`src/rtl/intr_sched_pkg.sv`:
```
// Shared encodings for the interrupt scheduler: FSM states and source indices.
package intr_sched_pkg;

  typedef enum logic [1:0] {
    IDLE    = 2'd0,
    TAKE    = 2'd1,
    SERVICE = 2'd2
  } state_e;

  localparam int SRC_EXT = 0;
  localparam int SRC_TMR = 1;

endpackage

```
`src/rtl/irq_edge_latch.sv`:
```
// One interrupt source: optional synchroniser, rising-edge detect, pending
// latch and a saturating counter of edges lost while already pending.
module irq_edge_latch #(
  parameter int SYNC_STAGES = 2,
  parameter int OVR_W       = 4,
  parameter bit SYNC_EN     = 1'b1
) (
  input  logic             clk_i,
  input  logic             rst_ni,
  input  logic             req_i,
  input  logic             clr_i,
  output logic             pending_o,
  output logic [OVR_W-1:0] ovr_o
);

  logic             req_s;
  logic             req_q;
  logic             edge_c;
  logic             lost_c;
  logic             pending_q, pending_d;
  logic [OVR_W-1:0] ovr_q, ovr_d;

  if (SYNC_EN) begin : g_sync
    logic [SYNC_STAGES-1:0] sync_q;
    always_ff @(posedge clk_i) begin
      if (!rst_ni) sync_q <= '0;
      else         sync_q <= {sync_q[SYNC_STAGES-2:0], req_i};
    end
    assign req_s = sync_q[SYNC_STAGES-1];
  end else begin : g_bypass
    assign req_s = req_i;
  end

  // A new edge beats a same-cycle clear; an edge hitting a bit that stays set is lost.
  always_comb begin
    edge_c    = req_s & ~req_q;
    lost_c    = edge_c & pending_q & ~clr_i;
    pending_d = (pending_q & ~clr_i) | edge_c;
    ovr_d     = ovr_q;
    if (lost_c && (ovr_q != {OVR_W{1'b1}})) ovr_d = ovr_q + OVR_W'(1);
  end

  always_ff @(posedge clk_i) begin
    if (!rst_ni) begin
      req_q     <= 1'b0;
      pending_q <= 1'b0;
      ovr_q     <= '0;
    end else begin
      req_q     <= req_s;
      pending_q <= pending_d;
      ovr_q     <= ovr_d;
    end
  end

  assign pending_o = pending_q;
  assign ovr_o     = ovr_q;

endmodule

```
`src/rtl/intr_sched.sv`:
```
// Interrupt scheduler: latches ext/timer requests, arbitrates by fixed priority
// (ext first) and issues one-cycle vector strobes, blocking until reti.
module intr_sched
  import intr_sched_pkg::*;
#(
  parameter int SYNC_STAGES = 2,
  parameter int OVR_W       = 4
) (
  input  logic             clk,
  input  logic             reset,
  input  logic             irq_ext,
  input  logic             irq_timer,
  input  logic             ie_set,
  input  logic             ie_clr,
  input  logic [1:0]       mask,
  input  logic             reti,
  output logic             s_intr1,
  output logic             s_intr2,
  output logic             in_service,
  output logic             gie,
  output logic [1:0]       pending,
  output logic [OVR_W-1:0] ovr_ext,
  output logic [OVR_W-1:0] ovr_tmr
);

  state_e     state_q;
  logic       s_intr1_q, s_intr2_q, in_service_q;
  logic       gie_q, gie_d;
  logic [1:0] pend_c;
  logic [1:0] req_c;
  logic [1:0] clr_c;
  logic       take_c;
  logic       win_ext_c;

  irq_edge_latch #(
    .SYNC_STAGES (SYNC_STAGES),
    .OVR_W       (OVR_W),
    .SYNC_EN     (1'b1)
  ) u_ext (
    .clk_i     (clk),
    .rst_ni    (reset),
    .req_i     (irq_ext),
    .clr_i     (clr_c[SRC_EXT]),
    .pending_o (pend_c[SRC_EXT]),
    .ovr_o     (ovr_ext)
  );

  irq_edge_latch #(
    .SYNC_STAGES (SYNC_STAGES),
    .OVR_W       (OVR_W),
    .SYNC_EN     (1'b0)
  ) u_tmr (
    .clk_i     (clk),
    .rst_ni    (reset),
    .req_i     (irq_timer),
    .clr_i     (clr_c[SRC_TMR]),
    .pending_o (pend_c[SRC_TMR]),
    .ovr_o     (ovr_tmr)
  );

  // Arbitration: only from IDLE; the winner's pending bit clears on the take edge.
  always_comb begin
    req_c     = pend_c & mask;
    take_c    = (state_q == IDLE) && gie_q && (|req_c);
    win_ext_c = req_c[SRC_EXT];
    clr_c     = 2'b00;
    if (take_c) begin
      if (win_ext_c) clr_c[SRC_EXT] = 1'b1;
      else           clr_c[SRC_TMR] = 1'b1;
    end
  end

  always_comb begin
    gie_d = gie_q;
    if (ie_set) gie_d = 1'b1;
    if (ie_clr) gie_d = 1'b0;
  end

  always_ff @(posedge clk) begin
    if (!reset) gie_q <= 1'b0;
    else        gie_q <= gie_d;
  end

  // Strobe registers double as the registered winner, so they are glitch-free
  // and can never both be high.
  always_ff @(posedge clk) begin
    if (!reset) begin
      state_q      <= IDLE;
      s_intr1_q    <= 1'b0;
      s_intr2_q    <= 1'b0;
      in_service_q <= 1'b0;
    end else begin
      s_intr1_q <= 1'b0;
      s_intr2_q <= 1'b0;
      case (state_q)
        IDLE: begin
          if (take_c) begin
            state_q   <= TAKE;
            s_intr1_q <= win_ext_c;
            s_intr2_q <= ~win_ext_c;
          end
        end
        TAKE: begin
          state_q      <= SERVICE;
          in_service_q <= 1'b1;
        end
        SERVICE: begin
          if (reti) begin
            state_q      <= IDLE;
            in_service_q <= 1'b0;
          end
        end
        default: begin
          state_q      <= IDLE;
          in_service_q <= 1'b0;
        end
      endcase
    end
  end

  assign s_intr1    = s_intr1_q;
  assign s_intr2    = s_intr2_q;
  assign in_service = in_service_q;
  assign gie        = gie_q;
  assign pending    = pend_c;

endmodule

```
`config.mk`:
```
export PLATFORM = ihp-sg13g2
export DESIGN_NAME = intr_sched
export DESIGN_NICKNAME = d
export VERILOG_FILES = /design/src/rtl/intr_sched_pkg.sv /design/src/rtl/irq_edge_latch.sv /design/src/rtl/intr_sched.sv
export SDC_FILE = /design/constraint.sdc
export NUM_CORES = 1
export LEC_CHECK = 0
export ABC_AREA = 1
export BUFFER_PORTS_ARGS = -buffer_cell sg13g2_buf_4
export CAP_MARGIN = 20
export CORE_AREA = 17 17 80 83
export CTS_BUF_LIST = sg13g2_buf_8
export DETAILED_ROUTE_END_ITERATION = 12
export DIE_AREA = 0 0 97 100
export HOLD_SLACK_MARGIN = 0.12
export PLACE_DENSITY = 0.79
export SYNTH_ARGS = -nofsm -noshare
export SYNTH_HDL_FRONTEND = slang
export SYNTH_SLANG_ARGS = --single-unit
```
`constraint.sdc`:
```
create_clock -name clk -period 1.85 [get_ports clk]
set_input_delay 0 -clock clk [delete_from_list [all_inputs] [get_ports clk]]
set_output_delay 0 -clock clk [all_outputs]
set_load 0.01 [all_outputs]
```
## After elaboration in Yosys (flattened, before gate mapping)

Cells that the tools add are included.

| word-level totals | value |
|---|---|
| flip-flop bits (word level) | 20 |
| input port bits | 9 |
| output and inout bits | 14 |
| logic and storage cells | 56 |

| operators by class | value |
|---|---|
| add/sub/neg operators | 2 |
| eq/ne operators | 6 |
| multiplexer cells | 8 |
| bitwise gates (word level) | 18 |
| reduce and logical (&&, ||, !) cells | 10 |

Operators by type and width:

| operator | number |
|---|---|
| 4-bit by 1-bit adder with 4-bit output (second input constant) | 2 |
| 1-bit AND | 8 |
| 4-bit inequality test (second input constant) | 2 |
| 1-bit inverter | 7 |
| 2-bit two-way mux | 3 |
| 2-bit one-hot mux with 3 select lines | 1 |
| 1-bit logical AND | 4 |
| 2-bit inequality test (second input constant) | 2 |
| 2-bit AND reduction | 2 |
| 2-bit OR reduction | 2 |
| 1-bit two-way mux | 3 |
| 1-bit one-hot mux with 3 select lines | 1 |
| 3-bit AND reduction | 1 |
| 2-bit AND | 1 |
| 2-bit by 1-bit == test with 1-bit output (second input constant) | 1 |
| 2-bit == test (second input constant) | 1 |
| 2-bit zero test | 1 |
| 1-bit OR | 2 |

## Depth between registers and ports, before layout

Gate-level depths: netlist of the first run.

| logic depth | value |
|---|---|
| word-level depth | 7 |
| depth in mapped cells | 8 |

## Modules after synthesis

From an unflattened synthesis of the first run, not the netlist that was laid out.

| second synthesis, totals | value |
|---|---|
| cells, all modules | 120 |
| area, all modules | 1798.1 sq um |

By module, submodules not included:

| module | times used | cells an instance | area each (sq um) |
|---|---|---|---|
| irq_edge_latch at u_ext | 1 | 46 | 714.9 |
| irq_edge_latch at u_tmr | 1 | 43 | 584.2 |
| intr_sched | 1 | 31 | 499.0 |

## Worst setup path before layout of the first run

No wires, ideal clock.

| timing path | value |
|---|---|
| kind | register to register |
| from | reg u_ext.ovr_q[0] (netlist: u_ext.ovr_o[0]) |
| to | reg u_ext.ovr_q[2] (netlist: u_ext.ovr_o[2]) |
| setup time | 121 ps |
| arrival time | 663 ps |
| required time | 1729 ps |
| path slack | 1066 ps |
| stages on the path, launching flop included | 9 |
| buffers on the path | 0 |
| clock period less this slack | 784 ps |
| cell sequence | dfrbpq_1 nand2_1 nor2b_1 nand2_1 nand2_1 nor2_2 nand2_2 nand2_2 nor2_1 |

| between the ends | value |
|---|---|
| longest elaborated chain between the ends | 2 |
| elaborated cells between the ends (all ways) | 3 |
| classes of those cells | add/sub: 1; eq/ne: 1; reduce/logical: 1 |

RTL lines:

| element | RTL line | source |
|---|---|---|
| from (decl) | irq_edge_latch.sv:21 | `logic [OVR_W-1:0] ovr_q, ovr_d;` |
| from (signal assigned) | irq_edge_latch.sv:51 | `ovr_q <= ovr_d;` |
| branches (longest 2 deep; another with 4-bit by 1-bit adder with 4-bit output) | -- |  |

Parallel ways; which one is timed is not known.
A chain may end at the register's enable or synchronous reset.

## Final worst setup path of the first run

| timing path | value |
|---|---|
| from | in reset |
| to | reg gie_q (netlist: gie) |

| between the ends | value |
|---|---|
| longest elaborated chain between the ends | 2 |

RTL lines:

| element | RTL line | source |
|---|---|---|
| from (decl) | intr_sched.sv:10 | `input logic reset,` |
| 1-bit inverter (no source line) | -- |  |
| 2-bit OR reduction (no source line) | -- |  |
| to (signal assigned) | intr_sched.sv:81 | `else gie_q <= gie_d;` |
| to (decl) | intr_sched.sv:28 | `logic gie_q, gie_d;` |

No other way between the ends.

==> results.sh, run 1 <==
export IMPL_grt_pass1_wl_um=4870
export IMPL_cts_buffers=5
export IMPL_rsz0062_at_grt="no"
export IMPL_viasPerCell=4.76
export IMPL_cts_htree_levels=2
export IMPL_path_class="in2reg"
export IMPL_cts_buffer_depth=2
export IMPL_clk_latency_ns=0.14
export IMPL_ys_seq_area_share_pct=57.6
export IMPL_grt_max_degree=9
export IMPL_min_period_ns=1.14
export IMPL_fin_nets=176
export IMPL_path_clk_slew_ns=0.02
export IMPL_grt_ovfl_total=0
export IMPL_cp_end_kind="flip-flop"
export IMPL_netlist_area_um2=1700
export IMPL_drive_above_1_share_pct=20.0
export IMPL_hold_viol=0
export IMPL_cts_tree="done"
export IMPL_grt_pass1_vias=817
export IMPL_coreArea_um2=3770
export IMPL_num_vias=785
export IMPL_die_h_um=100
export IMPL_status="finished clean"
export IMPL_ant_nets=0
export IMPL_insertedDiodeCount=0
export IMPL_cts_num_sinks=20
export IMPL_antenna_found_initial=0
export IMPL_timing_hold_ws_ns=0.146
export IMPL_yosysTopAreaCellShare_pct=57.6
export IMPL_p_leak_nw=103
export IMPL_drt_iter0_markers=39
export IMPL_fillers=189
export IMPL_drc=0
export IMPL_synth_area_per_cell_um2=15.1
export IMPL_die_area_um2=9700
export IMPL_place_hpwl_um=2320
export IMPL_design_area_um2=2390
export IMPL_layout_common_cells="22 x buf_4, 20 x nand2_1, 20 x inv_1, 20 x dfrbpq_1, 20 x tiehi"
export IMPL_final_common_cell="buf_4"
export IMPL_nWellTaps=0
export IMPL_worstSetupStartpointType="primary input"
export IMPL_dpl_cell_area_um2=2140
export IMPL_drt_total_wl_um=2890
export IMPL_tightestPinTransition_ns=0.203
export IMPL_fp_dieW_um=97
export IMPL_dpl_worst_slack_ns=0.948
export IMPL_dr_pass1_iters=4
export IMPL_fin_skew_ns=0.00178
export IMPL_start_util_pct=45.1
export IMPL_area_delta_synth_final_pct=40.2
export IMPL_syn_instance_count=113
export IMPL_fmax_mhz=879
export IMPL_setup_violations=0
export IMPL_hp_class="in2reg"
export IMPL_num_rows=16
export IMPL_finalWeightedCongestion=0.473
export IMPL_io_buffers=22
export IMPL_cp_data_required_time_ns=1.87
export IMPL_io_pins=23
export IMPL_wl_per_cell_um=17.5
export IMPL_clockRootBuffer="buf_8"
export IMPL_peakVddDrop_mv=2.40
export IMPL_setup_slack_ns=0.712
export IMPL_finalCritPeriodShare_pct=61.5
export IMPL_power_total_w=0.000962
export IMPL_synth_warnings=1
export IMPL_yosysUniqueCellTypes=15
export IMPL_drv_fanout=0
export IMPL_slew_headroom_pct=91.9
export IMPL_critPathMaxFanout=6
export IMPL_worstPathArrival_ns=1.16
export IMPL_fin_tns_setup_ns=0
export IMPL_ctsResizeCount=0
export IMPL_synth_top_cell_by_area="dfrbpq_1"
export IMPL_slew_violations=0
export IMPL_cap_violations=0
export IMPL_ys_ff_latch=20
export IMPL_grtUsageTotal_pct=5.04
export IMPL_powerDensity_nw_per_um2=403
export IMPL_ys_top_cells_by_area="dfrbpq_1 58%, nand2_1 8.5%, inv_1 6.4%"
routing by layer:
metal / track usage, % / vias to the layer above / wire [µm]
Metal5: 0 / - / 0
Metal4: 0.160 / 0 / 94
Metal3: 7.48 / 22 / 1220
Metal2: 13.4 / 317 / 1580
Metal1: - / 446 / -
flip-flops by register name, indices dropped and copies added (netlist names):
name / cells
u_ext.ovr_o: 4
u_tmr.ovr_o: 4
in_service: 1
u_ext.req_q: 1
state_q: 2
u_ext.pending_o: 1
s_intr2: 1
gie: 1
s_intr1: 1
u_tmr.req_q: 1
u_ext.g_sync.sync_q: 2
u_tmr.pending_o: 1
stage by stage:
stage,utilization [%],instances
floorplan,-,132
global placement,56.6,152
detailed placement,56.6,152
CTS,63.2,165
global route,63.2,165
finish,63.2,165
cells by family after synthesis:
kind of cell | share of synthesized area [%]
simple gates | 28.1
buf+inv | 8.53
flops | 57.6
compound gates | 5.33
other cells | 0.426
power by group:
part / total, W / switching (W) / internal (W)
logic: 0.0000562 / 0.0000264 / 0.0000298
registers: 0.000602 / 0.00000474 / 0.000597
clock network: 0.000304 / 0.000105 / 0.000199
total: 0.000962 / 0.000136 / 0.000826
cell usage after synthesis, drive strengths merged:
cell type / count
a21oi: 8
or3: 1
tiehi: 1
inv: 20
dfrbpq: 20
buf: 4
nand3: 5
nor2: 17
nor2b: 4
nor3: 8
o21ai: 2
nand2: 23
worst paths after layout:
path | from | endpoint | slack (ns) | depth (start not counted)
setup / recovery | reset | gie | 0.71 | 6
hold / removal | mask[1] | s_intr2 | 0.15 | 5
setup reg to reg | u_ext.pending_o | u_tmr.ovr_o[1] | 0.93 | 7
hold reg to reg | u_ext.g_sync.sync_q[0] | u_ext.g_sync.sync_q[1] | 0.26 | 2
critical path, cell delays in order:
cell and delay (ns):
dlygate4sd3_1 0.35, buf_4 0.09, inv_1 0.09, buf_1 0.14
nor3_1 0.11, dlygate4sd3_1 0.38
repair_timing:
action	4_1_cts	5_1_grt
endpoints found under the hold margin	8	0
setup buffers	0	0
hold buffers	8	0
layout make-up:
class	count	area, µm²	area share [%]
multi-input combinational	68	570	23.9
clock buffer	5	118	4.94
tie	20	145	6.08
inverter	20	109	4.56
sequential	20	980	41.1
timing repair buffer	32	464	19.5
No activity file was read; power rests on OpenSTA's default activity.
==> run 2: changes to the inputs <==
--- a/config.mk
+++ b/config.mk
@@ -5,7 +5,7 @@
 export SDC_FILE = /design/constraint.sdc
 export NUM_CORES = 1
 export LEC_CHECK = 0
-export ABC_AREA = 1
+export ABC_AREA = 0
 export BUFFER_PORTS_ARGS = -buffer_cell sg13g2_buf_4
 export CAP_MARGIN = 20
 export CORE_AREA = 17 17 80 83
@@ -13,7 +13,7 @@
 export DETAILED_ROUTE_END_ITERATION = 12
 export DIE_AREA = 0 0 97 100
 export HOLD_SLACK_MARGIN = 0.12
-export PLACE_DENSITY = 0.79
+export PLACE_DENSITY = 0.77
 export SYNTH_ARGS = -nofsm -noshare
 export SYNTH_HDL_FRONTEND = slang
 export SYNTH_SLANG_ARGS = --single-unit
==> constraint.sdc (replaced) <==
create_clock -name clk -period 1.2 [get_ports clk]
set_input_delay 0 -clock clk [delete_from_list [all_inputs] [get_ports clk]]
set_output_delay 0 -clock clk [all_outputs]
set_load 0.01 [all_outputs]
==> run 2 against run 1 <==
Against the previous run:
- count of clock-buffer cells in the layout unchanged
- critical path depth unchanged
- via count decreased by 6.8%
- total power increased by 54%
- combinational power increased by 53%
- non-clock buffer count increased by 2
- synthesized cell count decreased by 20%
==> results.sh, run 2 <==
export IMPL_path_class="in2reg"
export IMPL_path_depth=6
export IMPL_min_period_ns=1.12
export IMPL_synthMuxAreaShare_pct=1.10
export IMPL_synth_compound_area_share_pct=9.47
export IMPL_setup_violations=0
export IMPL_cts_tree="done"
export IMPL_place_hpwl_um=2190
export IMPL_switchingPower_w=0.000205
export IMPL_crit_reg2reg_launch="gie"
export IMPL_area_delta_synth_final_pct=43.5
export IMPL_p_seq_share_pct=62.6
export IMPL_cp_end_kind="flip-flop"
export IMPL_drt_iter0_markers=29
export IMPL_yosys_cell_count_top_type="dfrbpq_1"
export IMPL_critPathMaxFanout=6
export IMPL_die_area_um2=9700
export IMPL_cts_htree_levels=2
export IMPL_clockRootBuffer="buf_8"
export IMPL_io_pins=23
export IMPL_rsz0062_at_grt="no"
export IMPL_crit_chain="dlygate4sd3_1 -> buf_4 -> inv_1 -> buf_2 -> nor3_1 -> dlygate4sd3_1"
export IMPL_grt_pass1_vias=759
export IMPL_status="finished clean"
export IMPL_critical_path_startpoint="reset"
export IMPL_io_buffers=22
export IMPL_drt_total_wl_um=2870
export IMPL_coreArea_um2=3770
export IMPL_rrSetupSlack_ns=0.11
export IMPL_cp_endpoint="gie"
export IMPL_ys_seq_area_share_pct=59.5
export IMPL_cts_num_sinks=20
export IMPL_worstSetupStartpointType="primary input"
export IMPL_num_vias=732
export IMPL_grt_pass1_wl_um=4840
export IMPL_die_h_um=100
export IMPL_synth_top_cell_by_area="dfrbpq_1"
export IMPL_yosysUniqueCellTypes=26
export IMPL_clk_latency_ns=0.14
export IMPL_path_clk_slew_ns=0.03
export IMPL_antenna_found_initial=0
export IMPL_start_util_pct=43.7
export IMPL_crit_top_cell="dlygate4sd3_1"
export IMPL_cp_data_required_time_ns=1.22
export IMPL_powerDensity_nw_per_um2=627
export IMPL_synth_warnings=1
export IMPL_fin_tns_setup_ns=0
export IMPL_design_area_um2=2360
export IMPL_fin_skew_ns=0.00105
export IMPL_netlist_area_um2=1650
export IMPL_rr_worst_depth=3
export IMPL_drive_above_1_share_pct=23.6
export IMPL_post_cts_repair_setup_buffers=0
export IMPL_wl_metal3_um=1010
export IMPL_cpPeakStageDelay_ns=0.39
export IMPL_wl_per_cell_um=19.9
export IMPL_cap_violations=0
export IMPL_reg2reg_to="u_tmr.ovr_o[2]"
export IMPL_grtUsageTotal_pct=4.87
export IMPL_grt_max_degree=9
export IMPL_cts_buffers=5
export IMPL_ys_flop_type="dfrbpq_1"
export IMPL_ys_top_cells_by_area="dfrbpq_1 59%, a21oi_1 4.4%, and2_1 3.9%"
export IMPL_hold_viol=0
export IMPL_cts_buffer_depth=2
export IMPL_nWellTaps=0
export IMPL_ys_ff_latch=20
export IMPL_dr_wl_metal4_um=62
export IMPL_worst_path_buf_inv=5
export IMPL_yosysTopAreaCellShare_pct=59.5
export IMPL_tightestPinTransition_ns=0.384
export IMPL_dr_pass1_iters=4
export IMPL_ant_nets=0
export IMPL_hp_class="reg2reg"
export IMPL_drc=0
export IMPL_slew_violations=0
export IMPL_power_total_w=0.00148
export IMPL_crit_path_top_delay_cell="dlygate4sd3_1"
export IMPL_fin_nets=155
export IMPL_synth_area_per_cell_um2=18.3
export IMPL_finalWeightedCongestion=0.471
export IMPL_power_share_clock_pct=31.6
export IMPL_synth_xor_area_share_pct=0
export IMPL_fp_dieW_um=97
export IMPL_dpl_cell_area_um2=2080
export IMPL_layout_common_cells="22 x buf_4, 20 x dfrbpq_1, 20 x tiehi"
export IMPL_grt_ovfl_total=0
export IMPL_hold_path_startpoint="u_ext.g_sync.sync_q[0]"
export IMPL_netSwitchingFraction_pct=13.8
export IMPL_dpl_worst_slack_ns=0.145
export IMPL_fmax_mhz=894
export IMPL_finalCritPeriodShare_pct=93.2
export IMPL_slew_headroom_pct=84.7
export IMPL_num_rows=16
export IMPL_final_common_cell="buf_4"
export IMPL_synth_comb_area_leader="simple AND/OR/NAND/NOR gates"
export IMPL_drv_fanout=0
export IMPL_peakVddDrop_mv=5.71
export IMPL_crit_family="buffers and inverters"
export IMPL_p_int_w=0.00128
export IMPL_insertedDiodeCount=0
export IMPL_p_leak_nw=106
export IMPL_viasPerCell=5.08
export IMPL_synth_common_cells="20 x dfrbpq_1, 8 x a21oi_1, 8 x inv_1, 7 x and2_1, 6 x nand3_1"
export IMPL_combPwrFrac_pct=5.8
export IMPL_yosys_area_share_simple_pct=24.6
export IMPL_wl_metal2_um=1800
export IMPL_worstPathArrival_ns=1.14
export IMPL_syn_instance_count=90
export IMPL_setup_slack_ns=0.0816
==> run 2: what timing repair did <==
item                                    4_1_cts  5_1_grt
hold buffers                                 10        0
endpoints found under the setup margin        0        1
gates resized for setup                       0        1
hold endpoints to repair                     13        0
==> run 2: worst min-delay path by stage <==
stage / slack (ns) / endpoint / cells after the start
final: 0.27 / u_ext.g_sync.sync_q[1] / 1
after CTS: 0.27 / u_ext.g_sync.sync_q[1] / 1
after global placement: 0.14 / gie / 2
after detailed placement: 0.14 / gie / 2
after floorplan: 0.06 / gie / 1
after global routing: 0.29 / u_ext.g_sync.sync_q[1] / 1
==> run 2: layout make-up <==
type	count	area, µm²
flip-flops and latches	20	980
multi-input cells	57	579
tie cells	20	145
repair buffers	34	499
clock buffers	5	118
inverters	8	43.5
fillers	189	1410
==> run 2: metal layers <==
metal / GRT usage [%] / up-vias / part of all wire, %
Metal5: 0 / - / 0
Metal4: 0 / 0 / 2.2
Metal3: 6.38 / 14 / 35
Metal2: 14.3 / 304 / 63
Metal1: - / 414 / -
==> run 2: logic make-up after synthesis <==
| family | Yosys count |
|---|---|
| compound gates | 15 |
| mux | 1 |
| simple gates | 41 |
| other cells | 1 |
| buf+inv | 12 |
| flops | 20 |
==> run 2: through the flow <==
step | hold slack (ns) | util, % | std cells
floorplan | 0.0587 | - | 109
global placement | 0.136 | 55.1 | 129
detailed placement | 0.137 | 55.1 | 129
CTS | 0.265 | 62.6 | 144
global route | 0.291 | 62.6 | 144
finish | 0.265 | 62.6 | 144
==> run 2: power by group through the flow <==
stage                     sequential (W)  clock [W]  combinational [W]
final                           0.000928   0.000469          0.0000860
after global routing            0.000929   0.000511          0.0000951
after CTS                       0.000928   0.000485          0.0000848
after detailed placement        0.000935          0          0.0000650
after global placement          0.000935          0          0.0000637
after floorplan                 0.000934          0          0.0000348
==> run 3: changes to the inputs <==
--- a/config.mk
+++ b/config.mk
@@ -14,6 +14,7 @@
 export DIE_AREA = 0 0 97 100
 export HOLD_SLACK_MARGIN = 0.12
 export PLACE_DENSITY = 0.77
+export REMOVE_ABC_BUFFERS = 1
 export SYNTH_ARGS = -nofsm -noshare
 export SYNTH_HDL_FRONTEND = slang
 export SYNTH_SLANG_ARGS = --single-unit
==> run 3 against run 2 <==
Against the previous run:
- sequential share of layout area is 0.26 points higher
- die area stayed put
- clock power hardly changed
- count of clock-buffer cells in the layout stayed put
- register-to-register slack hardly changed
- wire length is 0.10% lower
- flip-flop and latch count stayed put
- total power is 0.19% lower
- sequential power hardly changed
- critical endpoint unchanged
==> results.sh, run 3 (same netlist as run 2, synthesis figures left out) <==
export IMPL_powerDensity_nw_per_um2=630
export IMPL_dp_cells=129
export IMPL_coreArea_um2=3770
export IMPL_slew_violations=0
export IMPL_crit_top_cell="dlygate4sd3_1"
export IMPL_worstSetupStartpointType="primary input"
export IMPL_fin_tns_setup_ns=0
export IMPL_io_pins=23
export IMPL_register_area_um2=980
export IMPL_antenna_found_initial=0
export IMPL_peakVddDrop_mv=4.80
export IMPL_cap_violations=0
export IMPL_drc=0
export IMPL_worstPathArrival_ns=1.12
export IMPL_insertedDiodeCount=0
export IMPL_viasPerCell=5.16
export IMPL_cp_end_kind="flip-flop"
export IMPL_status="finished clean"
export IMPL_multi_input_area_um2=579
export IMPL_cp_data_required_time_ns=1.22
export IMPL_drt_total_wl_um=2870
export IMPL_cpPeakStageDelay_ns=0.39
export IMPL_crit_family="buffers and inverters"
export IMPL_layout_common_cells="22 x buf_4, 20 x dfrbpq_1, 20 x tiehi"
export IMPL_fin_skew_ns=0.00200
export IMPL_finalCritPeriodShare_pct=91.7
export IMPL_num_rows=16
export IMPL_cts_buffers=5
export IMPL_finalWeightedCongestion=0.471
export IMPL_start_util_pct=43.7
export IMPL_cts_buffer_depth=2
export IMPL_grt_ovfl_total=0
export IMPL_die_area_um2=9700
export IMPL_crit_path_top_delay_cell="dlygate4sd3_1"
export IMPL_crit_chain="dlygate4sd3_1 -> buf_4 -> inv_2 -> buf_2 -> nor3_1 -> dlygate4sd3_1"
export IMPL_ant_nets=0
export IMPL_cts_tree="done"
export IMPL_path_clk_slew_ns=0.03
export IMPL_p_leak_nw=107
export IMPL_timing_hold_ws_ns=0.276
export IMPL_fmax_mhz=909
export IMPL_clockRootBuffer="buf_8"
export IMPL_cts_htree_levels=2
export IMPL_drive_above_1_share_pct=24.5
export IMPL_setup_violations=0
export IMPL_path_class="in2reg"
export IMPL_tightestPinTransition_ns=0.368
export IMPL_grt_pass1_vias=738
export IMPL_area_delta_synth_final_pct=42.6
export IMPL_drt_iter0_markers=69
export IMPL_grtUsageTotal_pct=4.81
export IMPL_final_util_pct=62.3
export IMPL_fillers=190
export IMPL_nWellTaps=0
export IMPL_dr_pass1_iters=4
export IMPL_hp_class="reg2reg"
export IMPL_drv_fanout=0
export IMPL_hold_viol=0
export IMPL_fp_dieW_um=97
export IMPL_die_h_um=100
export IMPL_layoutNonFillerInstCount=143
export IMPL_slew_headroom_pct=85.3
export IMPL_fin_nets=154
export IMPL_cts_num_sinks=20
export IMPL_critPathMaxFanout=7
export IMPL_min_period_ns=1.10
export IMPL_grt_max_degree=9
export IMPL_num_vias=738
export IMPL_worst_path_buf_inv=5
export IMPL_io_buffers=22
export IMPL_wl_per_cell_um=20.0
export IMPL_place_hpwl_um=2300
export IMPL_final_common_cell="buf_4"
export IMPL_rsz0062_at_grt="no"
export IMPL_clk_latency_ns=0.14
export IMPL_grt_pass1_wl_um=4770
[run 3: layout make-up]
class	count	area share (%)
flip-flops and latches	20	41.7
multi-input cells	57	24.6
repair buffers	33	20.5
tie cells	20	6.18
clock buffers	5	5.02
inverters	8	1.93
[run 3: worst paths after layout]
| check | startpoint | to | slack (ns) | cells after the start |
|---|---|---|---|---|
| setup / recovery | reset | gie | 0.1 | 6 |
| hold / removal | u_ext.g_sync.sync_q[0] | u_ext.g_sync.sync_q[1] | 0.28 | 1 |
| setup reg to reg | gie | u_tmr.ovr_o[1] | 0.12 | 4 |
| hold reg to reg | u_ext.g_sync.sync_q[0] | u_ext.g_sync.sync_q[1] | 0.28 | 1 |
[run 3: what timing repair did]
item / CTS / global route
hold endpoints to repair: 11 / 0
resized for setup: 0 / 2
setup buffers: 0 / 0
hold buffers: 9 / 0
setup endpoints to repair: 0 / 1
[run 3: worst register-to-register path, delay by kind of cell, from the launching register on]
kind | cells | stage delay [ns]
DFF | 1 | 0.20
AOI/OAI and AO/OA | 1 | 0.19
and+or+nand+nor | 3 | 0.57
[run 3: per-stage QoR]
step                      total power [W]  instance area, µm²  setup slack, ns
after global routing              0.00153                2350           0.0406
after floorplan                  0.000963                1750            0.238
final                             0.00148                2350           0.0998
after detailed placement          0.00100                2080            0.152
after CTS                         0.00149                2350           0.0574
after global placement           0.000999                2080            0.193
[run 3: layer usage]
layer	track usage, %	share of wire, %	wire, µm
Metal4	0	2.1	61
Metal3	5.58	32	916
Metal5	0	1.0	29
Metal2	15.2	65	1860
[run 3: where the power goes]
| part | internal (W) | switching, W |
|---|---|---|
| sequential | 0.000921 | 0.00000740 |
| combinational | 0.0000491 | 0.0000356 |
| clock | 0.000306 | 0.000161 |
| total | 0.00128 | 0.000204 |
